[src/rtl/uart_frame_rx_pkg.sv]
// Shared types and helpers for the UART frame parser.
package uart_frame_pkg;

  // Parser states; HDR means HDR0 seen, waiting for HDR1.
  typedef enum logic [1:0] {
    IDLE    = 2'd0,
    HDR     = 2'd1,
    PAYLOAD = 2'd2,
    CSUM    = 2'd3
  } state_t;

  localparam logic [7:0] UART_HDR0 = 8'h99;
  localparam logic [7:0] UART_HDR1 = 8'h50;

  // 8-bit wrap-around checksum step; the carry is dropped on purpose.
  function automatic logic [7:0] csum8(input logic [7:0] acc, input logic [7:0] data_byte);
    return acc + data_byte;
  endfunction

endpackage

[src/rtl/uart_frame_rx_if.sv]
// Byte input and frame output bundle of the UART frame parser.
//
// Handshake: rx_valid is a one-cycle strobe and there is no ready signal.
// Every cycle with rx_valid high delivers exactly one byte on rx_data and the
// parser always consumes it, so a source may strobe on consecutive cycles.
// frame_valid, csum_err and timeout_err are one-cycle pulses; frame_data is
// held between frames.
interface uart_frame_rx_if #(
  parameter int PAYLOAD_BYTES = 8
);
  import uart_frame_pkg::*;

  logic                       rx_valid;
  logic [7:0]                 rx_data;
  logic [PAYLOAD_BYTES*8-1:0] frame_data;
  logic                       frame_valid;
  logic                       csum_err;
  logic                       timeout_err;
  logic                       busy;
  state_t                     dbg_state;

  // Byte source / frame consumer side.
  modport master (
    output rx_valid, rx_data,
    input  frame_data, frame_valid, csum_err, timeout_err, busy, dbg_state
  );

  // Parser side.
  modport slave (
    input  rx_valid, rx_data,
    output frame_data, frame_valid, csum_err, timeout_err, busy, dbg_state
  );

endinterface

[src/rtl/uart_frame_rx_timer.sv]
// Reloadable inter-byte timer. Counts idle cycles while run is high; a kick
// (new byte) restarts it. expire is raised once TIMEOUT_CYC idle cycles have
// passed, and is masked whenever a byte arrives in the same cycle.
module uart_frame_timer #(
  parameter int TIMEOUT_CYC = 50000
) (
  input  logic clk_50m,
  input  logic rst,
  input  logic run,
  input  logic kick,
  output logic expire
);

  localparam int TW = $clog2(TIMEOUT_CYC + 1);

  logic [TW-1:0] t_q, t_d;

  // Next count: cleared when stopped or kicked, saturates at the limit.
  always_comb begin
    t_d = t_q;
    if (!run || kick) begin
      t_d = '0;
    end else if (t_q != TW'(TIMEOUT_CYC)) begin
      t_d = t_q + TW'(1);
    end
  end

  assign expire = run && !kick && (t_q == TW'(TIMEOUT_CYC));

  // Count register.
  always_ff @(posedge clk_50m) begin
    if (rst) t_q <= '0;
    else     t_q <= t_d;
  end

endmodule

[src/rtl/uart_frame_rx.sv]
// UART frame parser: hunts for a two-byte header, gathers PAYLOAD_BYTES
// payload bytes into a shadow buffer, optionally checks a mod-256 checksum,
// and publishes the payload atomically with a one-cycle frame_valid pulse.
module uart_frame_rx
  import uart_frame_pkg::*;
#(
  parameter logic [7:0] HDR0          = UART_HDR0,
  parameter logic [7:0] HDR1          = UART_HDR1,
  parameter int         PAYLOAD_BYTES = 8,
  parameter int         LSB_FIRST     = 1,
  parameter int         CHECKSUM_EN   = 1,
  parameter int         TIMEOUT_CYC   = 50000
) (
  input  logic          clk_50m,
  input  logic          rst,
  uart_frame_rx_if.slave bus
);

  localparam int CW = $clog2(PAYLOAD_BYTES + 1);
  localparam int DW = PAYLOAD_BYTES * 8;
  localparam logic [CW-1:0] LAST_SLOT = CW'(PAYLOAD_BYTES - 1);

  state_t          state_q, state_d;
  logic [CW-1:0]   cnt_q, cnt_d;
  logic [7:0]      acc_q, acc_d;
  logic [DW-1:0]   shadow_q, shadow_d;
  logic [DW-1:0]   frame_data_q, frame_data_d;
  logic            frame_valid_q, frame_valid_d;
  logic            csum_err_q, csum_err_d;
  logic            timeout_err_q, timeout_err_d;
  logic [CW-1:0]   slot;
  logic            expire;

  if (TIMEOUT_CYC > 0) begin : g_timer
    logic timer_run;
    assign timer_run = (state_q != IDLE);
    uart_frame_timer #(
      .TIMEOUT_CYC (TIMEOUT_CYC)
    ) u_timer (
      .clk_50m (clk_50m),
      .rst     (rst),
      .run     (timer_run),
      .kick    (bus.rx_valid),
      .expire  (expire)
    );
  end else begin : g_no_timer
    assign expire = 1'b0;
  end

  // Next-state, buffer and pulse logic. A byte always takes priority over a
  // coincident timer expiry.
  always_comb begin
    state_d       = state_q;
    cnt_d         = cnt_q;
    acc_d         = acc_q;
    shadow_d      = shadow_q;
    frame_data_d  = frame_data_q;
    frame_valid_d = 1'b0;
    csum_err_d    = 1'b0;
    timeout_err_d = 1'b0;
    slot          = (LSB_FIRST != 0) ? cnt_q : (LAST_SLOT - cnt_q);

    if (bus.rx_valid) begin
      case (state_q)
        IDLE: begin
          if (bus.rx_data == HDR0) state_d = HDR;
        end
        HDR: begin
          if (bus.rx_data == HDR1) begin
            state_d = PAYLOAD;
            cnt_d   = '0;
            acc_d   = '0;
          end else if (bus.rx_data != HDR0) begin
            // A repeated HDR0 keeps us in HDR so the header can resync.
            state_d = IDLE;
          end
        end
        PAYLOAD: begin
          shadow_d[{slot, 3'b000} +: 8] = bus.rx_data;
          acc_d = csum8(acc_q, bus.rx_data);
          cnt_d = cnt_q + CW'(1);
          if (cnt_q == LAST_SLOT) begin
            if (CHECKSUM_EN != 0) begin
              state_d = CSUM;
            end else begin
              frame_data_d  = shadow_d;
              frame_valid_d = 1'b1;
              state_d       = IDLE;
            end
          end
        end
        CSUM: begin
          if (bus.rx_data == acc_q) begin
            frame_data_d  = shadow_q;
            frame_valid_d = 1'b1;
          end else begin
            csum_err_d = 1'b1;
          end
          state_d = IDLE;
        end
        default: state_d = IDLE;
      endcase
    end else if (expire) begin
      timeout_err_d = 1'b1;
      state_d       = IDLE;
    end
  end

  // State and datapath registers.
  always_ff @(posedge clk_50m) begin
    if (rst) begin
      state_q       <= IDLE;
      cnt_q         <= '0;
      acc_q         <= '0;
      shadow_q      <= '0;
      frame_data_q  <= '0;
      frame_valid_q <= 1'b0;
      csum_err_q    <= 1'b0;
      timeout_err_q <= 1'b0;
    end else begin
      state_q       <= state_d;
      cnt_q         <= cnt_d;
      acc_q         <= acc_d;
      shadow_q      <= shadow_d;
      frame_data_q  <= frame_data_d;
      frame_valid_q <= frame_valid_d;
      csum_err_q    <= csum_err_d;
      timeout_err_q <= timeout_err_d;
    end
  end

  assign bus.frame_data  = frame_data_q;
  assign bus.frame_valid = frame_valid_q;
  assign bus.csum_err    = csum_err_q;
  assign bus.timeout_err = timeout_err_q;
  assign bus.busy        = (state_q != IDLE);
  assign bus.dbg_state   = state_q;

endmodule

[src/flat_wrapper.sv]
// flat-port wrapper written by rule: the top's interface ports become plain ports
module uart_frame_rx_flat import uart_frame_pkg::*;
#(
  parameter logic [7:0] HDR0          = UART_HDR0,
  parameter logic [7:0] HDR1          = UART_HDR1,
  parameter int         PAYLOAD_BYTES = 8,
  parameter int         LSB_FIRST     = 1,
  parameter int         CHECKSUM_EN   = 1,
  parameter int         TIMEOUT_CYC   = 50000
)
  (clk_50m, rst, bus_rx_valid, bus_rx_data, bus_frame_data, bus_frame_valid, bus_csum_err, bus_timeout_err, bus_busy, bus_dbg_state);
  uart_frame_rx_if #(.PAYLOAD_BYTES(PAYLOAD_BYTES)) bus_i ();
  input  logic clk_50m;
  input  logic rst;
  input wire logic [$bits(bus_i.rx_valid)-1:0] bus_rx_valid;
  input wire logic [$bits(bus_i.rx_data)-1:0] bus_rx_data;
  output wire logic [$bits(bus_i.frame_data)-1:0] bus_frame_data;
  output wire logic [$bits(bus_i.frame_valid)-1:0] bus_frame_valid;
  output wire logic [$bits(bus_i.csum_err)-1:0] bus_csum_err;
  output wire logic [$bits(bus_i.timeout_err)-1:0] bus_timeout_err;
  output wire logic [$bits(bus_i.busy)-1:0] bus_busy;
  output wire logic [$bits(bus_i.dbg_state)-1:0] bus_dbg_state;
  assign bus_i.rx_valid = bus_rx_valid;
  assign bus_i.rx_data = bus_rx_data;
  assign bus_frame_data = bus_i.frame_data;
  assign bus_frame_valid = bus_i.frame_valid;
  assign bus_csum_err = bus_i.csum_err;
  assign bus_timeout_err = bus_i.timeout_err;
  assign bus_busy = bus_i.busy;
  assign bus_dbg_state = bus_i.dbg_state;
  uart_frame_rx #(.HDR0(HDR0), .HDR1(HDR1), .PAYLOAD_BYTES(PAYLOAD_BYTES), .LSB_FIRST(LSB_FIRST), .CHECKSUM_EN(CHECKSUM_EN), .TIMEOUT_CYC(TIMEOUT_CYC)) u_core (.clk_50m(clk_50m), .rst(rst), .bus(bus_i));
endmodule
[config.mk]
export PLATFORM = asap7
export DESIGN_NAME = uart_frame_rx_flat
export DESIGN_NICKNAME = d
export VERILOG_FILES = /design/src/rtl/uart_frame_rx_pkg.sv /design/src/rtl/uart_frame_rx_if.sv /design/src/rtl/uart_frame_rx_timer.sv /design/src/rtl/uart_frame_rx.sv /design/src/flat_wrapper.sv
export SDC_FILE = /design/constraint.sdc
export NUM_CORES = 1
export LEC_CHECK = 0
export BUFFER_PORTS_ARGS = -buffer_cell BUFx4_ASAP7_75t_R
export CAP_MARGIN = 20
export CORE_UTILIZATION = 35
export CORNER = BC
export CTS_CLUSTER_SIZE = 40
export DETAILED_ROUTE_END_ITERATION = 12
export SLEW_MARGIN = 20
export SYNTH_ARGS = -nofsm -noshare
export SYNTH_HDL_FRONTEND = slang
export SYNTH_SLANG_ARGS = --single-unit
[constraint.sdc]
# times in ps, capacitances in fF
create_clock -name clk_50m -period 610 [get_ports clk_50m]
set_clock_uncertainty 15 [all_clocks]
set_input_delay 152.5 -clock clk_50m [delete_from_list [all_inputs] [get_ports clk_50m]]
set_output_delay 152.5 -clock clk_50m [all_outputs]
set_load 1 [all_outputs]
[asap7_excerpts/config.mk]
# Some lines of asap7/config.mk
# The design's config.mk overrides what is set with ?=.
export DONT_USE_CELLS          = *x1p*_ASAP7* *xp*_ASAP7*
export DONT_USE_CELLS          += SDF* ICG*
export MIN_ROUTING_LAYER       ?= M2
export MIN_CLK_ROUTING_LAYER   ?= M4
export MAX_ROUTING_LAYER       ?= M7
[asap7_excerpts/tech.lef]
# Some lines of asap7/lef/asap7_tech_1x_201209.lef
LAYER M2
  TYPE ROUTING ;
  DIRECTION HORIZONTAL ;
  WIDTH 0.018 ;
  PITCH 0.045 0.036 ;
END M2
LAYER M3
  TYPE ROUTING ;
  DIRECTION VERTICAL ;
  PITCH 0.036 ;
  WIDTH 0.018 ;
END M3
LAYER M4
  TYPE ROUTING ;
  DIRECTION HORIZONTAL ;
  PITCH 0.048 ;
  WIDTH 0.024 ;
END M4
LAYER M5
  TYPE ROUTING ;
  DIRECTION VERTICAL ;
  PITCH 0.048 ;
  WIDTH 0.024 ;
END M5
LAYER M6
  TYPE ROUTING ;
  DIRECTION HORIZONTAL ;
  PITCH 0.064 ;
  WIDTH 0.032 ;
END M6
LAYER M7
  TYPE ROUTING ;
  DIRECTION VERTICAL ;
  PITCH 0.064 ;
  WIDTH 0.032 ;
  TYPE ROUTING ;
  DIRECTION VERTICAL ;
END M7
# Some lines of asap7/lef/asap7sc7p5t_28_R_1x_220121a.lef
SITE asap7sc7p5t
  CLASS CORE ;
  SIZE 0.054 BY 0.270 ;
END asap7sc7p5t
[asap7_excerpts/setRC.tcl]
# Some lines of asap7/setRC.tcl
# kohm/um and fF/um, for estimates until the routed wires are extracted.
set_layer_rc -layer M2 -resistance 4.62311E-02 -capacitance 1.84542E-01
set_layer_rc -layer M3 -resistance 3.63251E-02 -capacitance 1.53955E-01
set_layer_rc -layer M4 -resistance 2.03083E-02 -capacitance 1.89434E-01
set_layer_rc -layer M5 -resistance 1.93005E-02 -capacitance 1.71593E-01
set_layer_rc -layer M6 -resistance 1.18619E-02 -capacitance 1.76146E-01
set_layer_rc -layer M7 -resistance 1.25311E-02 -capacitance 1.47030E-01
set_wire_rc -signal -resistance 3.23151E-02 -capacitance 1.73323E-01
set_wire_rc -clock -resistance 5.13971E-02 -capacitance 1.44549E-01
[asap7_excerpts/cells.lib]
/* Excerpt of the cell library that the flow read, with its values unchanged. Cells: for some kinds
   of gate, the type with the most total area after synthesis of the first run. Some cells of the
   worst setup path after synthesis of the first run are included. Delay tables are given for some
   arcs of that path, cut to the rows and columns near its slews and loads. Where several tables fit
   an arc's edges, the slowest sets its delay; tables that set no delay on this path are left out.
   The other tables are samples, cut to their first index points. All files have the units and
   conditions of the first. Everything else is left out. */
/* asap7/lib/NLDM/asap7sc7p5t_INVBUF_RVT_FF_nldm_220122.lib.gz */
library (asap7sc7p5t_INVBUF_RVT_FF_nldm_211120) {
  delay_model : table_lookup;
  capacitive_load_unit (1,ff);
  leakage_power_unit : "1pW";
  time_unit : "1ps";
  voltage_unit : "1V";
  input_threshold_pct_fall : 50;
  input_threshold_pct_rise : 50;
  nom_temperature : 0;
  nom_voltage : 0.77;
  output_threshold_pct_fall : 50;
  output_threshold_pct_rise : 50;
  slew_lower_threshold_pct_fall : 10;
  slew_lower_threshold_pct_rise : 10;
  slew_upper_threshold_pct_fall : 90;
  slew_upper_threshold_pct_rise : 90;
  operating_conditions (PVT_0P77V_0C) {
    process : 1;
    temperature : 0;
    voltage : 0.77;
  }
  lu_table_template (delay_template_7x7_x1) {
    variable_1 : input_net_transition;
    variable_2 : total_output_net_capacitance;
  }
  cell (BUFx4f_ASAP7_75t_R) {
    area : 0.11664;
    pin (Y) {
      direction : output;
      function : "A";
      timing () {
        related_pin : "A";
        timing_sense : positive_unate;
        timing_type : combinational;
        cell_rise (delay_template_7x7_x1) {
          index_1 ("5, 10, 20");
          index_2 ("2.88, 5.76, 11.52");
          values ( \
            "12.3425, 14.6753, 18.7598", \
            "13.8758, 16.171, 20.2855", \
            "16.5135, 18.815, 22.9114" \
          );
        }
      }
    }
    pin (A) {
      direction : input;
      capacitance : 1.08995;
    }
  }
  cell (BUFx6f_ASAP7_75t_R) {
    area : 0.1458;
    pin (Y) {
      direction : output;
      function : "A";
      timing () {
        related_pin : "A";
        timing_sense : positive_unate;
        timing_type : combinational;
        cell_fall (delay_template_7x7_x1) {
          index_1 ("5, 10");
          index_2 ("5.76, 11.52");
          values ( \
            "13.293, 16.0337", \
            "14.9841, 17.745" \
          );
        }
      }
    }
    pin (A) {
      direction : input;
      capacitance : 1.33316;
    }
  }
}
/* asap7/lib/NLDM/asap7sc7p5t_OA_RVT_FF_nldm_211120.lib.gz */
library (asap7sc7p5t_OA_RVT_FF_nldm_211120) {
  lu_table_template (delay_template_7x7_x1) {
    variable_1 : input_net_transition;
    variable_2 : total_output_net_capacitance;
  }
  cell (OA211x2_ASAP7_75t_R) {
    area : 0.11664;
    leakage_power () {
      value : 109.87;
    }
    pin (Y) {
      direction : output;
      function : "(A1 * B * C) + (A2 * B * C)";
      timing () {
        related_pin : "A2";
        timing_sense : positive_unate;
        timing_type : combinational;
        cell_rise (delay_template_7x7_x1) {
          index_1 ("5, 10, 20");
          index_2 ("1.44, 2.88, 5.76");
          values ( \
            "18.9111, 21.8162, 26.5838", \
            "20.1129, 22.9737, 27.7527", \
            "22.9453, 25.7867, 30.5321" \
          );
        }
      }
    }
    pin (A1) {
      direction : input;
      capacitance : 0.541166;
    }
    pin (A2) {
      direction : input;
      capacitance : 0.570419;
    }
    pin (B) {
      direction : input;
      capacitance : 0.437017;
    }
    pin (C) {
      direction : input;
      capacitance : 0.447261;
    }
  }
}
/* asap7/lib/NLDM/asap7sc7p5t_SIMPLE_RVT_FF_nldm_211120.lib.gz */
library (asap7sc7p5t_SIMPLE_RVT_FF_nldm_250407) {
  lu_table_template (delay_template_7x7) {
    variable_1 : input_net_transition;
    variable_2 : total_output_net_capacitance;
  }
  cell (NAND2x1_ASAP7_75t_R) {
    area : 0.08748;
    cell_leakage_power : 73.0228;
    leakage_power () {
      value : 73.0228;
    }
    pin (Y) {
      direction : output;
      function : "(!A) + (!B)";
    }
    pin (A) {
      direction : input;
      capacitance : 1.07898;
    }
    pin (B) {
      direction : input;
      capacitance : 1.08055;
    }
  }
  cell (NOR2x2_ASAP7_75t_R) {
    area : 0.1458;
    pin (Y) {
      direction : output;
      function : "(!A * !B)";
      timing () {
        related_pin : "B";
        timing_sense : negative_unate;
        timing_type : combinational;
        cell_rise (delay_template_7x7) {
          index_1 ("20, 40, 80");
          index_2 ("2.88, 5.76");
          values ( \
            "12.0381, 16.54", \
            "15.2468, 21.14", \
            "19.5049, 27.2185" \
          );
        }
      }
    }
    pin (A) {
      direction : input;
      capacitance : 2.10831;
    }
    pin (B) {
      direction : input;
      capacitance : 2.22658;
    }
  }
  cell (OR4x1_ASAP7_75t_R) {
    area : 0.10206;
    pin (Y) {
      direction : output;
      function : "(A) + (B) + (C) + (D)";
      timing () {
        related_pin : "A";
        timing_sense : positive_unate;
        timing_type : combinational;
        cell_fall (delay_template_7x7) {
          index_1 ("10, 20");
          index_2 ("0.72, 1.44");
          values ( \
            "22.7491, 25.6279", \
            "25.4538, 28.3186" \
          );
        }
      }
    }
    pin (A) {
      direction : input;
      capacitance : 0.65693;
    }
    pin (B) {
      direction : input;
      capacitance : 0.613645;
    }
    pin (C) {
      direction : input;
      capacitance : 0.612334;
    }
    pin (D) {
      direction : input;
      capacitance : 0.630443;
    }
  }
  cell (OR5x2_ASAP7_75t_R) {
    area : 0.13122;
    pin (Y) {
      direction : output;
      function : "(A) + (B) + (C) + (D) + (E)";
      timing () {
        related_pin : "E";
        timing_sense : positive_unate;
        timing_type : combinational;
        cell_fall (delay_template_7x7) {
          index_1 ("5, 10");
          index_2 ("2.88, 5.76");
          values ( \
            "42.3403, 48.0643", \
            "43.2119, 48.9314" \
          );
        }
      }
    }
    pin (A) {
      direction : input;
      capacitance : 0.567263;
    }
    pin (B) {
      direction : input;
      capacitance : 0.522543;
    }
    pin (C) {
      direction : input;
      capacitance : 0.520554;
    }
    pin (D) {
      direction : input;
      capacitance : 0.52043;
    }
    pin (E) {
      direction : input;
      capacitance : 0.562403;
    }
  }
  cell (XNOR2x1_ASAP7_75t_R) {
    area : 0.17496;
    pin (Y) {
      direction : output;
      function : "(A * B) + (!A * !B)";
      timing () {
        related_pin : "B";
        timing_sense : positive_unate;
        timing_type : combinational;
        when : "A";
        cell_fall (delay_template_7x7) {
          index_1 ("10, 20");
          index_2 ("0.72, 1.44, 2.88");
          values ( \
            "14.4769, 16.2106, 19.374", \
            "17.4439, 19.1772, 22.3421" \
          );
        }
      }
    }
    pin (A) {
      direction : input;
      capacitance : 1.68122;
    }
    pin (B) {
      direction : input;
      capacitance : 1.69924;
    }
  }
}
/* asap7/lib/NLDM/asap7sc7p5t_SEQ_RVT_FF_nldm_220123.lib */
library (asap7sc7p5t_SEQ_RVT_FF_nldm_220123) {
  power_lut_template (passive_power_template_7x1) {
    variable_1 : input_transition_time;
  }
  cell (DFFHQNx1_ASAP7_75t_R) {
    area : 0.2916;
    leakage_power () {
      value : 150.698;
    }
    pin (QN) {
      direction : output;
      function : "IQN";
    }
    pin (CLK) {
      direction : input;
      capacitance : 0.52201;
      internal_power () {
        when : "(!D * !QN)";
        fall_power (passive_power_template_7x1) {
          index_1 ("5, 10");
          values ( \
            "0.729938, 0.724046" \
          );
        }
      }
    }
    pin (D) {
      direction : input;
      capacitance : 0.62135;
    }
    ff (IQN,IQNN) {
      clocked_on : "CLK";
      next_state : "!D";
    }
  }
}
* Word level (Yosys, flattened, before mapping)
Index checks and enable logic that the tools add are counted.
Cells by class: add/sub/neg operators 4, equality and inequality tests 14, shifts and indexed selects 2, mux-type cells 15, bitwise logic cells 2, reduce and logical (&&, ||, !) cells 16
Operators with widths (count):
- $bwmux W64 | 1
- $shift A8 B9 Y64 const A | 1
- $shiftx A8 B9 Y64 | 1
- $add A16 B1 Y16 const B | 1
- $eq A16 B16 Y1 const B | 1
- $ne A16 B16 Y1 const B | 1
- $pmux W8 S2 | 1
- $mux W2 | 6
- $neg A7 Y9 | 1
- $add A8 B8 Y8 | 1
- $eq A8 B7 Y1 const B | 1
- $eq A8 B8 Y1 | 1
- $eq A8 B8 Y1 const B | 1
- $mux W8 | 1
- $ne A8 B8 Y1 const B | 1
- $pmux W2 S4 | 1
- $pmux W4 S2 | 1
- $ne A3 B2 Y1 const B | 2
- $reduce_and A3 Y1 | 2
- $reduce_bool A2 Y1 | 3
- $add A4 B1 Y4 const B | 1
- $eq A2 B2 Y1 const B | 2
- $eq A4 B3 Y1 const B | 1
- $mux W4 | 1
- 13 further kinds | 19
Storage, ports and cells: flip-flop bits (word level) 161, input bits 11, output and inout bits 70, logic and storage cells 62

* Depth between registers and ports, before layout
Gate-level depths: netlist of the first run.
word-level depth 5, mapped depth 9, gate-level depth less buffers 9

* By module
A second synthesis of the first run with hierarchy kept.
Unflattened totals: cells, all modules 764, area total of the unflattened synthesis 104.437 um^2
Modules (own cells, without submodules):
- uart_frame_rx | times used 1, cells an instance 685, area an instance 93.516 um^2, seq. area each 42.282 um^2
- uart_frame_timer | times used 1, cells an instance 79, area an instance 10.920 um^2, seq. area each 4.666 um^2

* Worst setup path after synthesis of the first run
OpenSTA, ideal clock, no wires.
path type input to register, start point input bus_rx_data[2], end point register u_core.frame_data_q[58], in the netlist u_core.bus.frame_data[58], arrival time 321.8 ps, required time 579.8 ps, path slack 258.0 ps, stages on the path 8, path buffers 3, cell sequence BUFx6f > XNOR2x1 > OR4x1 > OR5x2 > NOR2x2 > BUFx4f > BUFx3 > OA211x2
On the way: longest elaborated chain between the ends 2
Ends and longest elaborated chain:
- start: declaration | RTL line flat_wrapper.sv:16 | input wire logic [$bits(bus_i.rx_data)-1:0] bus_rx_data;
- $eq A8 B8 Y1 | RTL line uart_frame_rx.sv:93 | if (bus.rx_data == acc_q) begin
- $reduce_and A3 Y1 (no line)
- end signal: assignment | RTL line uart_frame_rx.sv:125 | frame_data_q <= frame_data_d;
- end: declaration | RTL line uart_frame_rx.sv:27 | logic [DW-1:0] frame_data_q, frame_data_d;
No other way between the ends. A chain may end at the register's enable or synchronous reset.

* Worst setup path in the final report of the first run
start point input bus_rx_data[3], end point register u_core.frame_data_q[56], in the netlist u_core.bus.frame_data[56]
Same word-level chain as after synthesis.

* Use of the excerpt's cells after synthesis of the first run
Cells by type:
- DFFHQNx1 | count 161, area of all instances 46.948 um^2
- OA211x2 | count 134, area of all instances 15.630 um^2
- NAND2x1 | count 156, area of all instances 13.647 um^2
- OR4x1 | count 14, area of all instances 1.429 um^2
- XNOR2x1 | count 3, area of all instances 0.525 um^2
- BUFx6f | count 1, area of all instances 0.146 um^2
- NOR2x2 | count 1, area of all instances 0.146 um^2
- OR5x2 | count 1, area of all instances 0.131 um^2
- BUFx4f | count 1, area of all instances 0.117 um^2
- other types (31) | count 294, area of all instances 24.815 um^2
- total | count 766, area of all instances 103.533 um^2

* Slew, load and delay along the worst setup path after synthesis of the first run
OpenSTA, ideal clock, no wires.
Start of the path: path type input to register, input arrival 152.5 ps
Arcs:
- BUFx6f | pins A->Y, edges fall->fall, input transition 0.0 ps, fanout 10, output load 7.96 fF, arc delay 12.6 ps, output arrival 165.1 ps
- XNOR2x1 | pins B->Y, edges fall->fall, input transition 10.1 ps, fanout 1, output load 0.66 fF, arc delay 14.4 ps, output arrival 179.5 ps
- OR4x1 | pins A->Y, edges fall->fall, input transition 10.7 ps, fanout 1, output load 0.56 fF, arc delay 22.3 ps, output arrival 201.8 ps
- OR5x2 | pins E->Y, edges fall->fall, input transition 9.1 ps, fanout 3, output load 4.13 fF, arc delay 45.5 ps, output arrival 247.3 ps
- NOR2x2 | pins B->Y, edges fall->rise, input transition 21.3 ps, fanout 2, output load 3.69 fF, arc delay 13.5 ps, output arrival 260.9 ps
- BUFx4f | pins A->Y, edges rise->rise, input transition 17.7 ps, fanout 10, output load 10.02 fF, arc delay 21.2 ps, output arrival 282.1 ps
- BUFx3 | pins A->Y, edges rise->rise, input transition 18.2 ps, fanout 10, output load 5.70 fF, arc delay 19.8 ps, output arrival 302.0 ps
- OA211x2 | pins A2->Y, edges rise->rise, input transition 14.7 ps, fanout 1, output load 0.62 fF, arc delay 19.8 ps, output arrival 321.8 ps
At the end point: arrival time 321.8 ps, required time 579.8 ps, path slack 258.0 ps

==> results.json, run 1 <==
{
  "comb_power_share_pct": 2.2,
  "postCtsHoldBufs": 0,
  "cts_setup_buffers": 0,
  "required_ps": 653,
  "clkLatencyLatePin_ps": 64,
  "maxCapViolCount": 0,
  "dr_wl_m3_um": 902,
  "finalHoldViolations": 0,
  "hold_class": "register to register",
  "final_antenna_net_count": 0,
  "critical_path.cell_chain": "BUFx4, XNOR2x1, OR4x1, OR5x2, NOR2x2, BUFx6f, NAND2x1, OA211x2",
  "port_buffers": 80,
  "yosys_warnings": 1,
  "htree_levels": 4,
  "r2r_setup_slack_ps": 283,
  "gr-total-overflow": 0,
  "ys_types": 40,
  "max-slew-margin-rel_pct": 40.8,
  "p_sw_uw": 211,
  "cts_made_buffers": 17,
  "crit_type": "input port to register",
  "synth_xor_area_share_pct": 2.21,
  "start_util_pct": 35.4,
  "dp_hpwl_um": 1300,
  "grt_pass1_wl_um": 3050,
  "cp-start-kind": "input port",
  "yosys.area_share.adder_pct": 0.831,
  "cts_buffer_depth": 2,
  "endpoint_kind": "register",
  "routedWlPerCell_um": 2.07,
  "io_pins": 81,
  "synth_cells": 766,
  "p_int_uw": 625,
  "post-route-min-period_ps": 398,
  "pwr-share-seq_pct": 47.5,
  "coreArea_um2": 292,
  "synth_comb_area_leader": "simple AND/OR/NAND/NOR gates",
  "grt_pass1_vias": 5754,
  "p_per_area_nw_per_um2": 7150,
  "area_growth_pct": 12.8,
  "grt_max_degree": 88,
  "setup-violations-final": 0,
  "place_area_um2": 110,
  "final_common_cell": "DFFHQNx1",
  "drt_iter0_drc": 240,
  "crit_arrival_ps": 441,
  "swShare_pct": 25.3,
  "fin_nets": 818,
  "clockPowerShare_pct": 50.2,
  "final_cell_mix": "161 x DFFHQNx1, 156 x NAND2x1, 134 x OA211x2",
  "cts.sinks": 161,
  "critical_path.max_stage_delay_ps": 46,
  "synthSimpleGateAreaFrac_pct": 22.3,
  "setup_tns_ps": 0,
  "totalWireLength_um": 1960,
  "drive_above_1_share_pct": 37.7,
  "dieArea_um2": 369,
  "cts_root_buf": "BUFx4",
  "timing.final.max_slew_violations": 0,
  "vias_per_cell": 6.90,
  "vias": 6518,
  "wl_m2_um": 872,
  "antenna_cells": 0,
  "dr.pass1.iters": 4,
  "crit_fanout": 58,
  "drc": 0,
  "wl_m4_um": 145,
  "timing.hold.ws_ps": 29.7,
  "routabilityCongestion": 0.549,
  "design_area_um2": 117,
  "synth_area_um2": 104,
  "synth-compound-area-share_pct": 19.3,
  "status": "completed",
  "clk_pin_slew_ps": 14,
  "rows": 63,
  "fin_crit_sh_pct": 65.2,
  "syn-mean-instance-area_um2": 0.135,
  "cts_tree": "done",
  "ir_drop_mv": 1.97,
  "synth-seq-cells": 161,
  "ys_seq_area_share_pct": 45.3,
  "p_leak_uw": 0.0810,
  "fp.dieH_um": 19.2,
  "rsz0062_at_grt": "no",
  "syn-num-nets": 778,
  "tightest_slew_ps": 190,
  "cts_resized": 0,
  "die_width_um": 19.2,
  "fmax_mhz": 2510,
  "critPathSlowestCell": "OR5x2",
  "utilization_pct": 40.0,
  "track_usage_pct": 6.54,
  "report.power.total_uw": 836
}
[cell families (layout without fill, tap and decap cells)]
kind of cell / count (synthesis) / count (layout)
AND/OR/NAND/NOR: 256 / 256
buffers and inverters: 158 / 211
XOR/XNOR: 14 / 14
AO/OA/AOI/OAI: 171 / 171
flip-flops: 161 / 161
adder cells (fa/ha/maj): 6 / 6
[area by class of cell]
cell class	count	area [um^2]
repair buffers	83	8.49
clock buffers	19	4.24
clock inverters	13	3.00
multi-input cells	447	46.2
well taps	126	3.67
inverters	96	4.26
fillers	1359	175
flip-flops and latches	161	46.9
[critical path: cells and delay by family]
kind / cells / cell delay (ps)
and+or+nand+nor: 4 / 129
AOI/OAI and AO/OA: 1 / 30
buffers and inverters: 2 / 58
xor gates and xnor gates: 1 / 24
[worst paths after layout]
path                                 startpoint                       endpoint  cells after the start
hold reg to reg   u_core.g_timer.u_timer.t_q[9]  u_core.g_timer.u_timer.t_q[9]                      2
hold / removal    u_core.g_timer.u_timer.t_q[9]  u_core.g_timer.u_timer.t_q[9]                      2
setup reg to reg                u_core.acc_q[0]      u_core.bus.frame_data[56]                      7
setup / recovery                 bus_rx_data[3]      u_core.bus.frame_data[56]                      8
[metrics by stage]
step	cells	setup slack [ps]
floorplan	766	258
global route	945	213
detailed placement	913	157
global placement	913	158
finish	945	212
CTS	945	228
[Yosys cell counts (all sizes together)]
master,n,area (um^2)
AND5,2,0.233
OR3,20,1.75
AOI21,7,0.816
OAI21,3,0.350
OA211,134,15.6
INV,96,4.24
NOR2,6,0.583
NAND2,156,13.6
AND4,3,0.306
XNOR2,9,1.49
AOI211,2,0.350
OA222,1,0.175
AO31,1,0.233
NOR3,1,0.160
BUF,62,6.15
OA21,8,0.816
AO221,1,0.146
OR4,14,1.43
AO32,3,0.350
XOR2,5,0.802
MAJ,5,0.656
OR2,10,0.875
OR5,4,0.481
OA31,1,0.219
AND3,21,1.84
AND2,18,1.57
DFFHQN,161,46.9
FA,1,0.204
AO21,9,0.787
AO22,1,0.131
NAND3,1,0.160
[power by group through the flow]
stage | sequential [uW] | combinational, uW | clock [uW]
5_1_grt | 397 | 19.7 | 437
3_3_place_gp | 411 | 18.8 | 0
6_report | 397 | 18.7 | 420
4_1_cts | 398 | 18.8 | 424
3_5_place_dp | 411 | 18.8 | 0
2_1_floorplan | 411 | 14.9 | 0
[state kept, by name, indices dropped and copies added (netlist names)]
| name | cells |
|---|---|
| u_core.acc_q | 8 |
| u_core.bus.csum_err | 1 |
| u_core.bus.dbg_state | 2 |
| u_core.bus.frame_data | 64 |
| u_core.bus.frame_valid | 1 |
| u_core.bus.timeout_err | 1 |
| u_core.cnt_q | 4 |
| u_core.g_timer.u_timer.t_q | 16 |
| u_core.shadow_q | 64 |
[routing by layer]
layer / part of all wire (%) / vias to the layer above / global-route usage [%]
M3: 46 / 298 / 12.1
M1: - / 2646 / -
M5: 2.0 / 0 / 1.41
M4: 7.4 / 56 / 2.32
M2: 44 / 3518 / 16.3
M6: 0 / 0 / 0
M7: 0 / - / 0
(Power assumes the default switching activity.)
==> inputs of run 2 (changes only) <==
Clock period 610 ps to 410 ps, I/O delays scaled along.
==> run 2 against run 1 <==
Effect of this change: power increased by 47%; sequential power increased by 49%; sequential share of layout area decreased by 0.23 points; register-to-register slack got worse by 150 ps; cell count increased by 0.63%; flip-flop and latch count unchanged; hold slack improved by 0.54 ps; critical path depth unchanged; clock power increased by 45%; via count increased by 1.1%.
==> results.json, run 2 (synthesized netlist as in run 1, its figures left out) <==
{
  "cts_root_buf": "BUFx4",
  "setup-violations-final": 0,
  "cts_resized": 0,
  "grt_max_degree": 81,
  "final_cell_mix": "161 x DFFHQNx1, 156 x NAND2x1, 134 x OA211x2",
  "grt_pass1_wl_um": 3110,
  "dr.pass1.iters": 4,
  "wl_m4_um": 139,
  "hold_class": "register to register",
  "cp-start-kind": "input port",
  "routabilityCongestion": 0.558,
  "vias": 6589,
  "gr-usage-m2_pct": 16.6,
  "crit_arrival_ps": 340,
  "die_width_um": 19.2,
  "antenna_cells": 0,
  "drc": 0,
  "htree_levels": 4,
  "rsz0062_at_grt": "no",
  "dp_slack_ps": 49.0,
  "n_fill_cell": 1345,
  "totalWireLength_um": 2010,
  "post-route-min-period_ps": 298,
  "crit_fanout": 19,
  "grt_pass1_vias": 5825,
  "fmax_mhz": 3360,
  "io_pins": 81,
  "setup_ws_ps": 112,
  "drt_iter0_drc": 185,
  "required_ps": 452,
  "clkLatencyLatePin_ps": 63,
  "start_util_pct": 35.4,
  "finalHoldViolations": 0,
  "gr-total-overflow": 0,
  "cts_setup_buffers": 0,
  "rows": 63,
  "dieArea_um2": 369,
  "endpoint_kind": "register",
  "track_usage_pct": 6.66,
  "critPathLaunch": "bus_rx_data[3]",
  "dr_wl_m3_um": 938,
  "fin_crit_sh_pct": 72.6,
  "final_antenna_net_count": 0,
  "area_growth_pct": 13.5,
  "crit_type": "input port to register",
  "wl_m2_um": 897,
  "maxCapViolCount": 0,
  "cts_made_buffers": 17,
  "dp_hpwl_um": 1340,
  "coreArea_um2": 292,
  "fin_nets": 824,
  "postCtsHoldBufs": 0,
  "clk_pin_slew_ps": 14,
  "use_m4_pct": 2.21,
  "vias_per_cell": 6.93,
  "r2r_start": "u_core.acc_q[0]",
  "hold_path.startpoint": "u_core.g_timer.u_timer.t_q[9]",
  "cts_buffer_depth": 2,
  "p_leak_uw": 0.0816,
  "routedWlPerCell_um": 2.11,
  "top_usage_layer": "M2",
  "ir_drop_mv": 3.91,
  "drive_above_1_share_pct": 38.2,
  "max-slew-margin-rel_pct": 66.3,
  "status": "completed",
  "cts_tree": "done",
  "cts.sinks": 161,
  "port_buffers": 80,
  "timing.final.max_slew_violations": 0,
  "p_per_area_nw_per_um2": 10500,
  "tightest_slew_ps": 108,
  "grt.m3_usage_pct": 12.5,
  "setup_tns_ps": 0,
  "fp.dieH_um": 19.2,
  "final_common_cell": "DFFHQNx1"
}
-- run 2: changes by cell type in the layout (fill, tap and decap cells not counted), moves of 2 or more --
cell / before / now
CKINVDCx6p67: 1 / 4
CKINVDCx9p33: 2 / 0
BUFx3: 2 / 5
INVx8: 3 / 0
BUFx6f: 1 / 4
-- run 2: final cells by class --
cell class,instances,area (um^2),area share (%)
flip-flops and latches,161,46.9,40.0
repair buffers,89,9.19,7.82
inverters,96,4.26,3.62
clock inverters,13,2.97,2.53
well taps,126,3.67,3.13
clock buffers,19,4.24,3.61
multi-input cells,447,46.2,39.3
-- run 2: metal layers --
metal | share of wire [%] | vias to the layer above
M1 | - | 2659
M2 | 45 | 3640
M3 | 47 | 241
M4 | 6.9 | 49
M5 | 1.7 | 0
M6 | 0 | 0
M7 | 0 | -
-- run 2: critical path: stages --
cell and delay (ps):
BUFx4 23, XNOR2x1 24, OR4x1 28, OR5x2 46
NOR2x2 33, BUFx3 36, NAND2x1 8, OA211x2 26
-- run 2: where the power goes --
| group | switching (uW) | total [uW] | internal [uW] |
|---|---|---|---|
| clock network | 283 | 609 | 326 |
| registers | 0.0746 | 592 | 591 |
| logic | 19.5 | 28.9 | 9.41 |
| total | 302 | 1230 | 927 |
-- run 2: path summary, 6_finish.rpt --
kind,endpoint,slack [ps],cells past startpoint
worst min-delay path,u_core.g_timer.u_timer.t_q[9],30,2
worst max register to register,u_core.bus.frame_data[40],133,7
worst min register to register,u_core.g_timer.u_timer.t_q[9],30,2
worst max-delay path,u_core.bus.frame_data[40],112,8
-- run 2: through the flow --
| stage | hold WS (ps) | util (%) | std cells | total power (uW) | cell area (um^2) |
|---|---|---|---|---|---|
| 2_1_floorplan | 28.2 | - | 766 | 634 | 104 |
| 3_3_place_gp | 29.5 | 37.7 | 919 | 641 | 110 |
| 3_5_place_dp | 29.4 | 37.7 | 919 | 641 | 110 |
| 4_1_cts | 30.0 | 40.2 | 951 | 1240 | 117 |
| 5_1_grt | 32.0 | 40.2 | 951 | 1250 | 117 |
| 6_report | 30.2 | 40.2 | 951 | 1230 | 117 |
